<file path="src/rtl/mesh_arb_pkg.sv">
`default_nettype none
// mesh_arb_pkg: shared state encoding and round-robin scan for the mesh output-port arbiter.
// Rev 1.0
package mesh_arb_pkg;

  localparam int NUM_SRC_DFLT = 5;
  localparam int SRC_W        = $clog2(NUM_SRC_DFLT);
  localparam int RR_MAX       = 16;

  typedef enum logic [0:0] {
    ST_IDLE  = 1'b0,
    ST_BURST = 1'b1
  } arb_state_t;

  // Returns the first set bit of req at or after ptr, wrapping at n.
  function automatic int rr_select(input logic [RR_MAX-1:0] req, input int ptr, input int n,
                                   output logic found);
    int idx;
    int j;
    idx   = 0;
    found = 1'b0;
    for (int i = 0; i < RR_MAX; i++) begin
      j = ptr + i;
      if (j >= n) j = j - n;
      if (!found && (i < n) && (j < RR_MAX) && req[j]) begin
        found = 1'b1;
        idx   = j;
      end
    end
    return idx;
  endfunction

endpackage
`default_nettype wire

</file>
<file path="src/rtl/mesh_out_reg.sv">
`default_nettype none
// mesh_out_reg: single-entry pndng/pop output register; a load wins over a simultaneous unload.
// Rev 1.0
module mesh_out_reg #(
  parameter int W   = 41,
  parameter int IDW = 3
) (
  input  logic           clk,
  input  logic           reset,
  input  logic           load,
  input  logic [W-1:0]   load_data,
  input  logic [IDW-1:0] load_id,
  input  logic           pop,
  output logic           pndng,
  output logic [W-1:0]   data_out,
  output logic [IDW-1:0] grant_id
);

  always_ff @(posedge clk) begin
    if (!reset) begin
      pndng    <= 1'b0;
      data_out <= '0;
      grant_id <= '0;
    end else if (load) begin
      pndng    <= 1'b1;
      data_out <= load_data;
      grant_id <= load_id;
    end else if (pop) begin
      pndng    <= 1'b0;
    end
  end

endmodule
`default_nettype wire

</file>
<file path="src/rtl/mesh_port_arbiter.sv">
`default_nettype none
// mesh_port_arbiter: round-robin, burst-limited arbiter sharing one mesh output link among NUM_SRC FIFOs.
// Rev 1.0
module mesh_port_arbiter
  import mesh_arb_pkg::*;
#(
  parameter int NUM_SRC = NUM_SRC_DFLT,
  parameter int pckg_sz = 41,
  parameter int BURST   = 4
) (
  input  logic                       clk,
  input  logic                       reset,
  input  logic [NUM_SRC-1:0]         src_pndng,
  input  logic [NUM_SRC*pckg_sz-1:0] src_data,
  output logic [NUM_SRC-1:0]         src_pop,
  output logic                       pndng,
  output logic [pckg_sz-1:0]         data_out,
  input  logic                       pop,
  output logic [$clog2(NUM_SRC)-1:0] grant_id
);

  localparam int GW = $clog2(NUM_SRC);
  localparam int CW = $clog2(BURST + 1);

  arb_state_t    state;
  logic [GW-1:0] owner;
  logic [GW-1:0] rr_ptr;
  logic [CW-1:0] burst_cnt;

  logic [GW-1:0] owner_nxt;
  logic [GW-1:0] scan_ptr;
  logic [GW-1:0] sel;
  logic          slot_free;
  logic          keep_owner;
  logic          rr_found;
  logic          load;
  int            rr_idx;

  always_comb begin
    owner_nxt  = (owner == GW'(NUM_SRC - 1)) ? '0 : owner + 1'b1;
    slot_free  = !pndng || pop;
    keep_owner = (state == ST_BURST) && src_pndng[owner] && (burst_cnt < CW'(BURST));
    // On rotation the scan starts past the owner, so a new grantee loads in the same cycle.
    scan_ptr   = (state == ST_BURST) ? owner_nxt : rr_ptr;
    rr_idx     = rr_select(RR_MAX'(src_pndng), int'(scan_ptr), NUM_SRC, rr_found);
    sel        = keep_owner ? owner : GW'(rr_idx);
    load       = reset && slot_free && (keep_owner || rr_found);
    src_pop    = '0;
    if (load) src_pop[sel] = 1'b1;
  end

  always_ff @(posedge clk) begin
    if (!reset) begin
      state     <= ST_IDLE;
      owner     <= '0;
      rr_ptr    <= '0;
      burst_cnt <= '0;
    end else if (slot_free) begin
      if (keep_owner) begin
        burst_cnt <= burst_cnt + 1'b1;
      end else begin
        if (state == ST_BURST) rr_ptr <= owner_nxt;
        if (rr_found) begin
          state     <= ST_BURST;
          owner     <= sel;
          burst_cnt <= CW'(1);
        end else begin
          state     <= ST_IDLE;
          burst_cnt <= '0;
        end
      end
    end
  end

  mesh_out_reg #(
    .W   (pckg_sz),
    .IDW (GW)
  ) u_out_reg (
    .clk       (clk),
    .reset     (reset),
    .load      (load),
    .load_data (src_data[sel*pckg_sz +: pckg_sz]),
    .load_id   (sel),
    .pop       (pop),
    .pndng     (pndng),
    .data_out  (data_out),
    .grant_id  (grant_id)
  );

endmodule
`default_nettype wire
</file>
<file path="config.mk">
export PLATFORM = asap7
export DESIGN_NAME = mesh_port_arbiter
export DESIGN_NICKNAME = d
export VERILOG_FILES = /design/src/rtl/mesh_arb_pkg.sv /design/src/rtl/mesh_out_reg.sv /design/src/rtl/mesh_port_arbiter.sv
export SDC_FILE = /design/constraint.sdc
export NUM_CORES = 1
export LEC_CHECK = 0
export BUFFER_PORTS_ARGS = -buffer_cell BUFx2_ASAP7_75t_R
export CORE_MARGIN = 0.5
export CORE_UTILIZATION = 54
export CORNER = TC
export DETAILED_ROUTE_END_ITERATION = 10
export GPL_ROUTABILITY_DRIVEN = 0
export PLACE_DENSITY = 0.95
export SLEW_MARGIN = 0
export SYNTH_ARGS = -nofsm -noshare
export SYNTH_HDL_FRONTEND = slang
export SYNTH_SLANG_ARGS = --single-unit
</file>
<file path="constraint.sdc">
# times in ps, capacitances in fF
create_clock -name clk -period 850 [get_ports clk]
set_input_delay 0 -clock clk [delete_from_list [all_inputs] [get_ports clk]]
set_output_delay 0 -clock clk [all_outputs]
set_load 1 [all_outputs]
</file>
* Word level (Yosys, flattened, before mapping)
Cells that the tools add are included.
** Storage, ports and cells
- Output and inout bits :: 50
- Bits in registers :: 55
- Input bits :: 213
- Word-level logic and storage cells :: 108
** Operators by class
- Multipliers :: 1
- Order comparisons :: 19
- Eq/ne operators :: 1
- Shift operators :: 1
- Multiplexer cells :: 43
- Add/subtract/negate cells :: 11
- Reduce and logical (&&, ||, !) cells :: 24
- Bitwise logic cells :: 1
** Operator list (count)
- $lt 32x6->1 const B :: 10
- $shiftx 205x10->41 :: 1
- $mux 32 :: 5
- $mux 3 :: 9
- $mux 1 :: 21
- $bmux 1 s4 :: 5
- $sub 4x3->5 const B :: 4
- $ge 4x3->1 const B :: 4
- $logic_and 1x1->1 :: 14
- $mul 3x6->9 const B :: 1
- $add 3x2->4 const B :: 2
- $lt 3x4->1 const B :: 2
- $add 3x1->3 const B :: 2
- $logic_not 1->1 :: 5
- $mux 5 :: 1
- $add 3x1->4 const B :: 1
- $add 3x3->4 const B :: 1
- $sub 3x3->4 const B :: 1
- $bmux 1 s3 :: 1
- $demux 1 s3 :: 1
- $eq 3x3->1 const B :: 1
- $ge 3x1->1 const B :: 1
- $ge 3x3->1 const B :: 1
- $lt 3x3->1 const B :: 1
- other kinds (5) :: 6

* Longest topological paths before layout
Gate-level depths: netlist of the first run.
- Depth in word-level cells :: 32
- Depth in mapped cells :: 15
- Gate-level depth less buffers :: 11

* Modules after synthesis
A second synthesis of the first run with hierarchy kept.
** Unflattened totals
- Cell total of the unflattened synthesis :: 730
- Area, all modules :: 80.321 um^2
** By module, submodules not included
- mesh_port_arbiter :: times used 1, cells an instance 491, seq. area each 2.916 um^2, area each 51.365 um^2
- mesh_out_reg :: times used 1, cells an instance 239, seq. area each 13.122 um^2, area each 28.956 um^2

* Least setup slack after synthesis of the first run
No wires, ideal clock.
- Kind :: reg-to-reg
- Start :: reg owner[1]
- End :: reg u_out_reg.data_out[11]
- Setup slack :: 365.9 ps
- Buffers on the path :: 3
- Setup time :: 20.5 ps
- Arrival :: 463.6 ps
- Required time :: 829.5 ps
- Cell stages (with the launch flop) :: 15
- Period minus slack after synthesis :: 484.1 ps
- Path through :: DFFHQNx1 -> XNOR2x2 -> NOR3x1 -> OA21x2 -> BUFx3 -> AO32x1 -> AO211x2 -> OR4x1 -> OR4x1 -> AO32x1 -> BUFx3 -> NAND2x2 -> BUFx3 -> AO21x1 -> AO32x1
** On the way
- Cells in the longest elaborated chain, start to end :: 29
- Elaborated cells on any way between the ends :: 75
- Those cells by class :: add/sub (10); mul (1); order compare (10); eq/ne (1); shift (1); mux (35); reduce/logical (17)
** Ends and longest elaborated chain
- from (decl) :: RTL line mesh_port_arbiter.sv:26 : logic [GW-1:0] owner;
- from (signal assigned) :: RTL line mesh_port_arbiter.sv:65 : owner <= sel;
- parallel branches: the longest is 29 deep, another holds $lt 32x6->1
- to (signal assigned) :: RTL line mesh_out_reg.sv:26 : data_out <= load_data;
- to (decl) :: RTL line mesh_out_reg.sv:15 : output logic [W-1:0] data_out,
Parallel ways; which one is timed is not known. The select of a mux whose other input is x is not followed.
A chain may end at the register's enable or synchronous reset.

* Worst setup path in the final report of the first run
- Start :: reg owner[0]
- End :: out src_pop[2]
** On the way
- Cells in the longest elaborated chain, start to end :: 32
- Elaborated cells on any way between the ends :: 79
- Those cells by class :: add/sub (10); order compare (12); eq/ne (1); mux (38); reduce/logical (18)
** Ends and longest elaborated chain
- parallel branches: the longest is 31 deep, another holds $lt 32x6->1
- $mux 5 (*) :: RTL line mesh_port_arbiter.sv:49 : if (load) src_pop[sel] = 1'b1;
- to (decl) :: RTL line mesh_port_arbiter.sv:15 : output logic [NUM_SRC-1:0] src_pop,
Mark *: on every way between the ends. The select of a mux whose other input is x is not followed.

==> metrics.md, run 1 <==
| Metric | Value |
|---|---|
| RSZ-0062 raised after global routing | false |
| CTS tree | done |
| WHS Path Cells | 4 |
| Post-route cell area | 101 µm² |
| WL per Instance | between 2 and 2.5 µm |
| Post-Place Worst Slack | 159 ps |
| Setup violators final | 0 |
| Via/cell ratio | 7.85 |
| Cts bufs inserted | 5 |
| Vias in the first global route | 7,734 |
| Crit path arrival time | 760 ps |
| FF-to-FF End | u_out_reg.data_out[16]$_SDFFE_PN0P_ |
| Cell variety after synth | 43 |
| Register area share after synthesis | a little over a fifth |
| Drt pass-1 iters | 4 |
| Clock slew at reported path FFs | 32 ps |
| Mapped Avg Cell Area | approximately 0.11 µm² |
| Slew @ Worst Pin | 258 ps |
| Post-route ant nets | 0 |
| Die area | 160 µm² |
| Fin crit share | between 80% and 90% |
| Largest buffer count on any clock path | 2 |
| Max transition margin | between 10% and 20% |
| Die X | 12.7 µm |
| R2R depth | 13 |
| Max-slew violations | 0 |
| R2r startpoint | owner[0]$_SDFFE_PN0P_ |
| Grt ovf | 0 |
| M3 wire len | 1.21 mm |
| First-pass GRT wire length | 3.79 mm |
| Final min period | around 760 ps |
| Gr usage total | 18.3% |
| Worst Skew | 5.47 ps |
| Worst min path class | input pin to flop |
| Startpoint types | flop |
| Routed M2 length | 690 µm |
| Area overhead of the layout relative to synthesis | 36.8% |
| WL M4 | 470 µm |
| Mapped Cells | 657 |
| Worst EP required | about 850 ps |
| DRT Wirelength | around 2.5 mm |
| Setup ws final | 89.9 ps |
| Worst skew pair latency | between 60 and 70 ps |
| Initial DRC count | 280 |
| Post-route setup TNS | 0 ps |
| Maximum clock frequency | 1320 MHz |
| Yosys warns | 1 |
| Final net count | roughly 1,200 |
| Starting Density | 54.5% |
| Crit Path Class | flop to output pin |
| Setup crit end kind | output pin |
| Placed cell area | 89.8 µm² |
| Die height | approximately 13 µm |
| Hold Path Sink | u_out_reg.data_out[8]$_SDFFE_PN0P_ |
| Net Count, Synth | a little under 900 |
| Outcome | finished clean |
| Hold wc startpoint | src_data[90] |
| FF+latch count, synth | 55 |
| Max cap viols | 0 |
| Synth Cell Area | between 70 and 80 µm² |
| Min Hold Slack | 1.59 ps |
| Worst-path maximum fanout | 27 |
| CTS root buf | BUFx4 |
| Final hold vios | 0 |
| DRC | 0 |
| Reg2Reg Setup Slack | 110 ps |
| Pin count of the biggest net entering global routing | 85 |
| Proportion of layout cells with a drive suffix above 1 | around three fifths |
| Port buffer count | 262 |
| Placeable Area | 135 µm² |
| Post-CTS Setup Bufs | 0 |
| N_diodes | 0 |
| Cell Rows | 43 |
| Top-Level Pins | 263 |
| Htree depth | 2 |
| Dpl hpwl | 1.60 mm |
| Via Count | 8,488 |
| Sink Count | between 50 and 60 |
==> Yosys cell counts (all sizes together) <==
| master | instances | area share, % |
|---|---|---|
| OA31 | 1 | 0.30 |
| INV | 62 | 3.7 |
| AO32 | 49 | 7.8 |
| AO22 | 2 | 0.36 |
| BUF | 69 | 7.6 |
| OA22 | 1 | 0.20 |
| OR2 | 4 | 0.48 |
| AOI211 | 2 | 0.48 |
| AO221 | 24 | 4.8 |
| XNOR2 | 2 | 0.44 |
| OA21 | 108 | 15 |
| NOR2 | 12 | 1.5 |
| AND2 | 39 | 4.7 |
| AO211 | 1 | 0.32 |
| AND5 | 1 | 0.40 |
| AOI221 | 1 | 0.28 |
| AOI22 | 1 | 0.20 |
| OR3 | 55 | 6.5 |
| AO31 | 2 | 0.64 |
| DFFHQN | 55 | 22 |
| AO21 | 62 | 7.4 |
| NAND2 | 15 | 1.9 |
| OA211 | 16 | 2.5 |
| OAI21 | 5 | 0.79 |
| NOR3 | 4 | 0.87 |
| OAI22 | 2 | 0.40 |
| NAND3 | 3 | 0.83 |
| XOR2 | 2 | 0.46 |
| AOI21 | 4 | 0.64 |
| AND3 | 43 | 5.1 |
| OR4 | 7 | 0.99 |
| AND4 | 2 | 0.28 |
| OA221 | 1 | 0.32 |
==> logic make-up (layout without fill, tap and decap cells) <==
group                  Yosys count  count (layout)  synth area share, %
AO/OA/AOI/OAI                  282             282                 42.4
XOR/XNOR                         4               4                0.893
buffers and inverters          131             469                 11.3
flip-flops                      55              55                 21.8
AND/OR/NAND/NOR                185             185                 23.6
==> metrics by stage <==
step / utilization (%) / instances
3_5_place_dp: 66.7 / 939
5_1_grt: 74.6 / 1081
3_3_place_gp: 66.7 / 939
2_1_floorplan: - / 657
6_report: 74.6 / 1081
4_1_cts: 74.4 / 1078
==> worst max-delay path, stage by stage, from the launching register on <==
cell and delay, ps:
DFFHQNx1 123, XOR2x1 46, OAI21x1 40, OA21x2 48
AO32x1 42, AO211x2 34, OR4x1 47, OR4x1 35
AO32x1 101, NOR2x1 109, AND2x2 44, BUFx2 20
==> placed cells by master (no fill, tap or decap), types with 2 or more instances in the layout <==
cell type	netlist	routed
BUFx4	0	5
AO32x1	49	49
XNOR2x2	2	2
OA211x2	16	16
OA21x2	108	108
AO21x1	61	61
AOI211x1	2	2
DFFHQNx1	55	55
AO221x1	24	24
AND4x1	2	2
BUFx2	49	396
AND3x1	43	43
OAI22x1	2	2
OR2x2	4	4
INVx1	61	61
AOI21x1	4	4
AND2x2	38	38
OAI21x1	5	5
OR4x1	6	6
NOR3x1	4	4
NOR2x1	11	11
NAND2x1	14	14
AO22x1	2	2
BUFx3	16	2
NAND3x1	2	2
OR3x1	55	55
AO31x2	2	2
==> flip-flops by register name, indices dropped and copies added, names as in the netlist <==
signal and cells:
state 1, rr_ptr 3, burst_cnt 3, u_out_reg.data_out 41, u_out_reg.pndng 1, u_out_reg.grant_id 3
owner 3
==> worst max-delay path by stage <==
stage | start | end | slack (ps) | cells past startpoint
5_1_grt | owner[0]$_SDFFE_PN0P_ | src_pop[0] | 73 | 11
3_5_place_dp | owner[0]$_SDFFE_PN0P_ | u_out_reg.data_out[3]$_SDFFE_PN0P_ | 159 | 11
4_1_cts | owner[0]$_SDFFE_PN0P_ | src_pop[2] | 103 | 11
6_report | owner[0]$_SDFFE_PN0P_ | src_pop[2] | 90 | 11
3_3_place_gp | owner[0]$_SDFFE_PN0P_ | u_out_reg.data_out[3]$_SDFFE_PN0P_ | 166 | 11
2_1_floorplan | owner[1]$_SDFFE_PN0P_ | u_out_reg.data_out[11]$_SDFFE_PN0P_ | 366 | 14
==> area by class of cell <==
cell class                      instances  area, µm²
Sequential cell                        55       16.0
Fill cell                             613       34.3
Inverter                               62       2.73
Clock buffer                            7      0.831
Clock inverter                          1     0.0729
Tap cell                               86       2.51
Timing Repair Buffer                  399       29.2
Multi-Input combinational cell        471       49.1
==> layer usage <==
| metal | track usage (%) | vias up | part of all wire, % |
|---|---|---|---|
| M7 | 0 | - | 0 |
| M6 | 0 | 0 | 0 |
| M5 | 5.43 | 2 | 5.4 |
| M4 | 6.63 | 185 | 19 |
| M3 | 37.9 | 993 | 48 |
| M2 | 39.2 | 4211 | 28 |
| M1 | - | 3097 | - |
==> what timing repair did <==
| item | in CTS | in global routing |
|---|---|---|
| hold endpoints to repair | 44 | 3 |
| hold buffers | 131 | 3 |
| resized for setup | 0 | 0 |
Power of run 1 is not shown: default switching activity piles up to over one toggle a cycle in this logic, so the estimate is an artifact.
==> run 2: changes to the inputs <==
- BUFFER_PORTS_ARGS: -buffer_cell BUFx2_ASAP7_75t_R -> -buffer_cell BUFx4_ASAP7_75t_R
==> run 2 against run 1 <==
  * Register-to-register slack better by 26 ps
  * Non-clock buffer count fell by 67
  * Via count decreased by 3.7%
  * Utilization increased by 1.9 points
  * Die area is the same
  * Hold slack better by 0.72 ps
  * First-iteration DRC count shrank 15%
  * Maximum frequency decreased by 1.8%
  * Routed wire length is 3.3% lower
  * Setup slack got worse by 14 ps
  * Sequential share of layout area down 0.40 points
  * Critical endpoint is now src_pop[3]
==> metrics.md, run 2 (synthesis results as in run 1) <==
| Metric | Value |
|---|---|
| Slew @ Worst Pin | roughly 220 ps |
| R2r startpoint | owner[0]$_SDFFE_PN0P_ |
| Area overhead of the layout relative to synthesis | 40.4% |
| Gr usage total | about 18% |
| Grt ovf | 0 |
| Cell Rows | 43 |
| Most common cell after layout, fill and taps aside | BUFx4 |
| Number of flip-flops in the largest register | 41 |
| Post-CTS Resized | 0 |
| Starting Density | between 50% and 60% |
| Slowest-stage cell, CP | DFFHQNx1 |
| FF-to-FF End | u_out_reg.data_out[9]$_SDFFE_PN0P_ |
| Placeable Area | 135 µm² |
| Die height | 12.7 µm |
| Cts bufs inserted | 5 |
| RSZ-0062 raised after global routing | false |
| Sink Count | 55 |
| Area of the multi-input gates | 49.1 µm² |
| Final hold vios | 0 |
| Most frequent cells in the layout | BUFx4, OA21x2, BUFx2 |
| CP max stage delay | 125 ps |
| Die area | 160 µm² |
| Final net count | 1,140 |
| Outcome | finished clean |
| Via/cell ratio | 8.06 |
| Proportion of layout cells with a drive suffix above 1 | between 50% and 60% |
| Top-Level Pins | ~260 |
| Min Hold Slack | 2.31 ps |
| Hold Path Sink | u_out_reg.grant_id[1]$_SDFFE_PN0P_ |
| Worst min path class | input pin to flop |
| Via Count | 8,177 |
| Die X | between 10 and 15 µm |
| Cells along the critical path | XOR2x1, OAI21x1, OA21x2, AO32x1, AO211x2, OR4x1, OR4x1, AO32x1, NOR2x1, AND2x2, BUFx4 |
| DRC | 0 |
| Port buffer count | between 200 and 300 |
| Fin crit share | roughly nine tenths |
| Clock slew at reported path FFs | 33 ps |
| Htree depth | 2 |
| Biggest register | u_out_reg.data_out |
| CTS root buf | BUFx4 |
| N_diodes | 0 |
| Vias in the first global route | roughly 7,600 |
| Max cap viols | 0 |
| Routed M2 length | 692 µm |
| DRT Wirelength | 2.43 mm |
| M3 wire len | 1.18 mm |
| R2R depth | 11 |
| Crit path arrival time | 774 ps |
| WL per Instance | approximately 2.4 µm |
| Setup violators final | 0 |
| Max transition margin | 32.2% |
| Pin count of the biggest net entering global routing | 85 |
| Setup crit end kind | output pin |
| Register area | 16.0 µm² |
| Max-slew violations | 0 |
| Hold wc startpoint | reset |
| WL M4 | 435 µm |
| WHS Path Cells | 3 |
| CTS tree | done |
| Post-route ant nets | 0 |
| First-pass GRT wire length | 3.69 mm |
| Initial DRC count | 237 |
| Drt pass-1 iters | 4 |
| Worst Skew | 5.45 ps |
| Fill count | 635 |
| Reg2Reg Setup Slack | 136 ps |
| Dpl hpwl | approximately 1.7 mm |
| Startpoint types | flop |
| Maximum clock frequency | 1290 MHz |
| Worst skew pair latency | about 62 ps |
| Largest buffer count on any clock path | 2 |
| Worst-path maximum fanout | 27 |
| Post-route setup TNS | 0 ps |
| Final min period | between 700 and 800 ps |
| Worst EP required | roughly 850 ps |
| Crit Path Class | flop to output pin |
## run 2: cell count changes in the layout (fill, tap and decap cells not counted)
cell | previous run | this run
BUFx4 | 5 | 267
BUFx2 | 396 | 67
BUFx3 | 2 | 4
BUFx10 | 1 | 0
BUFx6f | 1 | 0
INVx3 | 1 | 0
INVx5 | 0 | 1
## run 2: metrics by stage
step	std cells	cell area (µm²)	setup WS, ps	util, %
global placement	940	97.5	174	72.3
detailed placement	940	97.5	155	72.3
CTS	1014	103	94.2	76.5
finish	1014	103	76.3	76.5
global route	1014	103	64.6	76.5
floorplan	657	73.5	366	-
## run 2: routing by layer
layer	GRT usage [%]	part of all wire, %	up-vias
M5	4.63	4.7	3
M4	7.17	18	158
M3	37.3	49	929
M2	36.8	29	4124
M7	0	0	-
M6	0	0.082	0
M1	-	-	2963
## run 2: worst max path at each step
| stage | start | end | slack, ps | cells past startpoint |
|---|---|---|---|---|
| detailed placement | owner[0]$_SDFFE_PN0P_ | u_out_reg.data_out[6]$_SDFFE_PN0P_ | 155 | 11 |
| floorplan | owner[1]$_SDFFE_PN0P_ | u_out_reg.data_out[11]$_SDFFE_PN0P_ | 366 | 14 |
| global route | owner[0]$_SDFFE_PN0P_ | src_pop[3] | 65 | 11 |
| global placement | owner[0]$_SDFFE_PN0P_ | u_out_reg.data_out[0]$_SDFFE_PN0P_ | 174 | 11 |
| CTS | owner[0]$_SDFFE_PN0P_ | src_pop[3] | 94 | 11 |
| finish | owner[0]$_SDFFE_PN0P_ | src_pop[3] | 76 | 11 |
## run 2: critical path, delay by kind of cell, from the launching register on
family	cells	cell delay, ps
AOI/OAI and AO/OA	5	263
xor gates and xnor gates	1	46
buffers and inverters	1	24
DFF	1	125
and+or+nand+nor	4	240
## run 2: repair_timing
| item | in CTS | in global routing |
|---|---|---|
| setup buffers | 0 | 0 |
| setup endpoints to repair | 0 | 0 |
| hold endpoints to repair | 46 | 0 |
| hold buffers | 66 | 0 |
## run 2: final cells by class
type / count / share of cell area [%]
Clock buffer: 7 / 0.679
Clock inverter: 1 / 0.0990
Inverter: 62 / 2.64
Multi-Input combinational cell: 471 / 47.7
Sequential cell: 55 / 15.6
Tap cell: 86 / 2.43
Timing Repair Buffer: 332 / 30.9
Power of run 2 is left out for the same reason.
==> run 3: changes to the inputs <==
- REMOVE_ABC_BUFFERS: default -> 1
==> run 3 against run 2 <==
  * Clock skew is 1.4 ps lower
  * Routed wire length is 4.5% lower
  * Maximum frequency is 0.98% higher
  * Critical path depth stayed put
  * Setup slack better by 7.5 ps
  * Register-to-register slack worse by 21 ps
  * Final cell count hardly changed
  * Count of clock-buffer cells in the layout stayed put
  * Critical endpoint is now src_pop[1]
  * Highest routed layer is now M5
==> metrics.md, run 3 (synthesis results as in run 1) <==
| Metric | Value |
|---|---|
| WL per Instance | 2.29 µm |
| Hold Path Sink | u_out_reg.data_out[37]$_SDFFE_PN0P_ |
| WL M4 | 363 µm |
| Die X | 12.7 µm |
| Max transition margin | 24.0% |
| Startpoint types | flop |
| Cell Rows | 43 |
| Worst min path class | input pin to flop |
| Final hold vios | 0 |
| Sink Count | between 50 and 60 |
| WHS Path Cells | 4 |
| Port buffer count | 262 |
| N_diodes | 0 |
| Proportion of layout cells with a drive suffix above 1 | 56.3% |
| Final min period | 766 ps |
| Clock slew at reported path FFs | 33 ps |
| Post-CTS Setup Bufs | 0 |
| Initial DRC count | around 290 |
| CTS tree | done |
| Reg2Reg Setup Slack | between 100 and 150 ps |
| M3 wire len | 1.17 mm |
| Crit Path Class | flop to output pin |
| Number of flip-flops in the largest register | about 40 |
| Gr usage total | 17.1% |
| Post-route cell area | 103 µm² |
| Via/cell ratio | 7.93 |
| DRC | 0 |
| Crit path arrival time | approximately 770 ps |
| Post-route ant nets | 0 |
| Most frequent cells in the layout | BUFx4, OA21x2, BUFx2 |
| Post-CTS Resized | 0 |
| Outcome | finished clean |
| Worst skew pair latency | 60 ps |
| CTS root buf | BUFx4 |
| Most common cell after layout, fill and taps aside | BUFx4 |
| Top-Level Pins | approximately 260 |
| First-pass GRT wire length | about 3.6 mm |
| Die height | 12.7 µm |
| Vias in the first global route | 7,830 |
| Hold wc startpoint | src_data[78] |
| Setup crit end kind | output pin |
| Setup violators final | 0 |
| Drt pass-1 iters | 4 |
| Placeable Area | around 130 µm² |
| R2r startpoint | owner[0]$_SDFFE_PN0P_ |
| Worst EP required | 850 ps |
| DRT Wirelength | 2.32 mm |
| Post-route setup TNS | 0 ps |
| Pin count of the biggest net entering global routing | 85 |
| Htree depth | 2 |
| Grt ovf | 0 |
| Maximum clock frequency | approximately 1300 MHz |
| Hold_buf cts | 66 |
| Placed cell area | 97.4 µm² |
| Dpl hpwl | 1.62 mm |
| Max-slew violations | 0 |
| R2R depth | 12 |
| Routed M2 length | 625 µm |
| Cts bufs inserted | 5 |
| Biggest register | u_out_reg.data_out |
| Fin crit share | 90.1% |
| Worst-path maximum fanout | 27 |
| Die area | 160 µm² |
| Max cap viols | 0 |
| Area overhead of the layout relative to synthesis | 40.7% |
| Slew @ Worst Pin | approximately 240 ps |
| Starting Density | 54.5% |
| RSZ-0062 raised after global routing | false |
| FF-to-FF End | u_out_reg.data_out[34]$_SDFFE_PN0P_ |
| Final net count | around 1,100 |
| Worst Skew | slightly above 4 ps |
| Largest buffer count on any clock path | 2 |
| Via Count | 8,037 |
==> run 3: changes by cell type in the layout (fill, tap and decap cells not counted), sizes merged <==
cell  delta
BUF      -1
==> run 3: worst max-delay path, stage by stage (launching register included) <==
cell	delay (ps)
DFFHQNx1	116
XOR2x1	47
OAI21x1	52
OA21x2	52
AO32x1	40
AO211x2	36
OR4x1	27
OR4x1	20
AO32x1	109
AND3x1	119
AND2x2	43
BUFx4	25
==> run 3: worst max path at each step <==
| stage | end | startpoint | cells past startpoint | slack, ps |
|---|---|---|---|---|
| floorplan | u_out_reg.data_out[10]$_SDFFE_PN0P_ | owner[0]$_SDFFE_PN0P_ | 11 | 77 |
| global placement | u_out_reg.data_out[33]$_SDFFE_PN0P_ | owner[0]$_SDFFE_PN0P_ | 11 | 173 |
| detailed placement | u_out_reg.data_out[0]$_SDFFE_PN0P_ | owner[0]$_SDFFE_PN0P_ | 11 | 158 |
| CTS | src_pop[2] | owner[0]$_SDFFE_PN0P_ | 11 | 99 |
| global route | src_pop[2] | owner[0]$_SDFFE_PN0P_ | 11 | 68 |
| finish | src_pop[1] | owner[0]$_SDFFE_PN0P_ | 11 | 84 |
==> run 3: metrics by stage <==
stage	utilization, %	hold slack [ps]	setup slack, ps	std cells
2_1_floorplan	-	3.09	77.0	588
3_3_place_gp	72.3	57.1	173	939
3_5_place_dp	72.3	57.5	158	939
4_1_cts	76.7	4.30	99.2	1013
5_1_grt	76.7	3.52	68.0	1013
6_report	76.7	4.84	83.8	1013
==> run 3: metal layers <==
metal | GRT usage [%] | share of wire [%] | vias to the layer above
M6 | 0 | 0 | 0
M2 | 33.6 | 27 | 4011
M4 | 7.02 | 16 | 216
M1 | - | - | 2962
M3 | 35.9 | 50 | 848
M7 | 0 | 0 | -
M5 | 6.88 | 7.0 | 0
==> run 3: final cells by class <==
cell class	count	area, µm²
multi-input combinational	471	49.1
timing repair buffer	331	31.8
fill	586	31.4
sequential	55	16.0
inverter	62	2.73
tap	86	2.51
clock buffer	7	1.02
clock inverter	1	0.117
Power of run 3 is left out for the same reason.
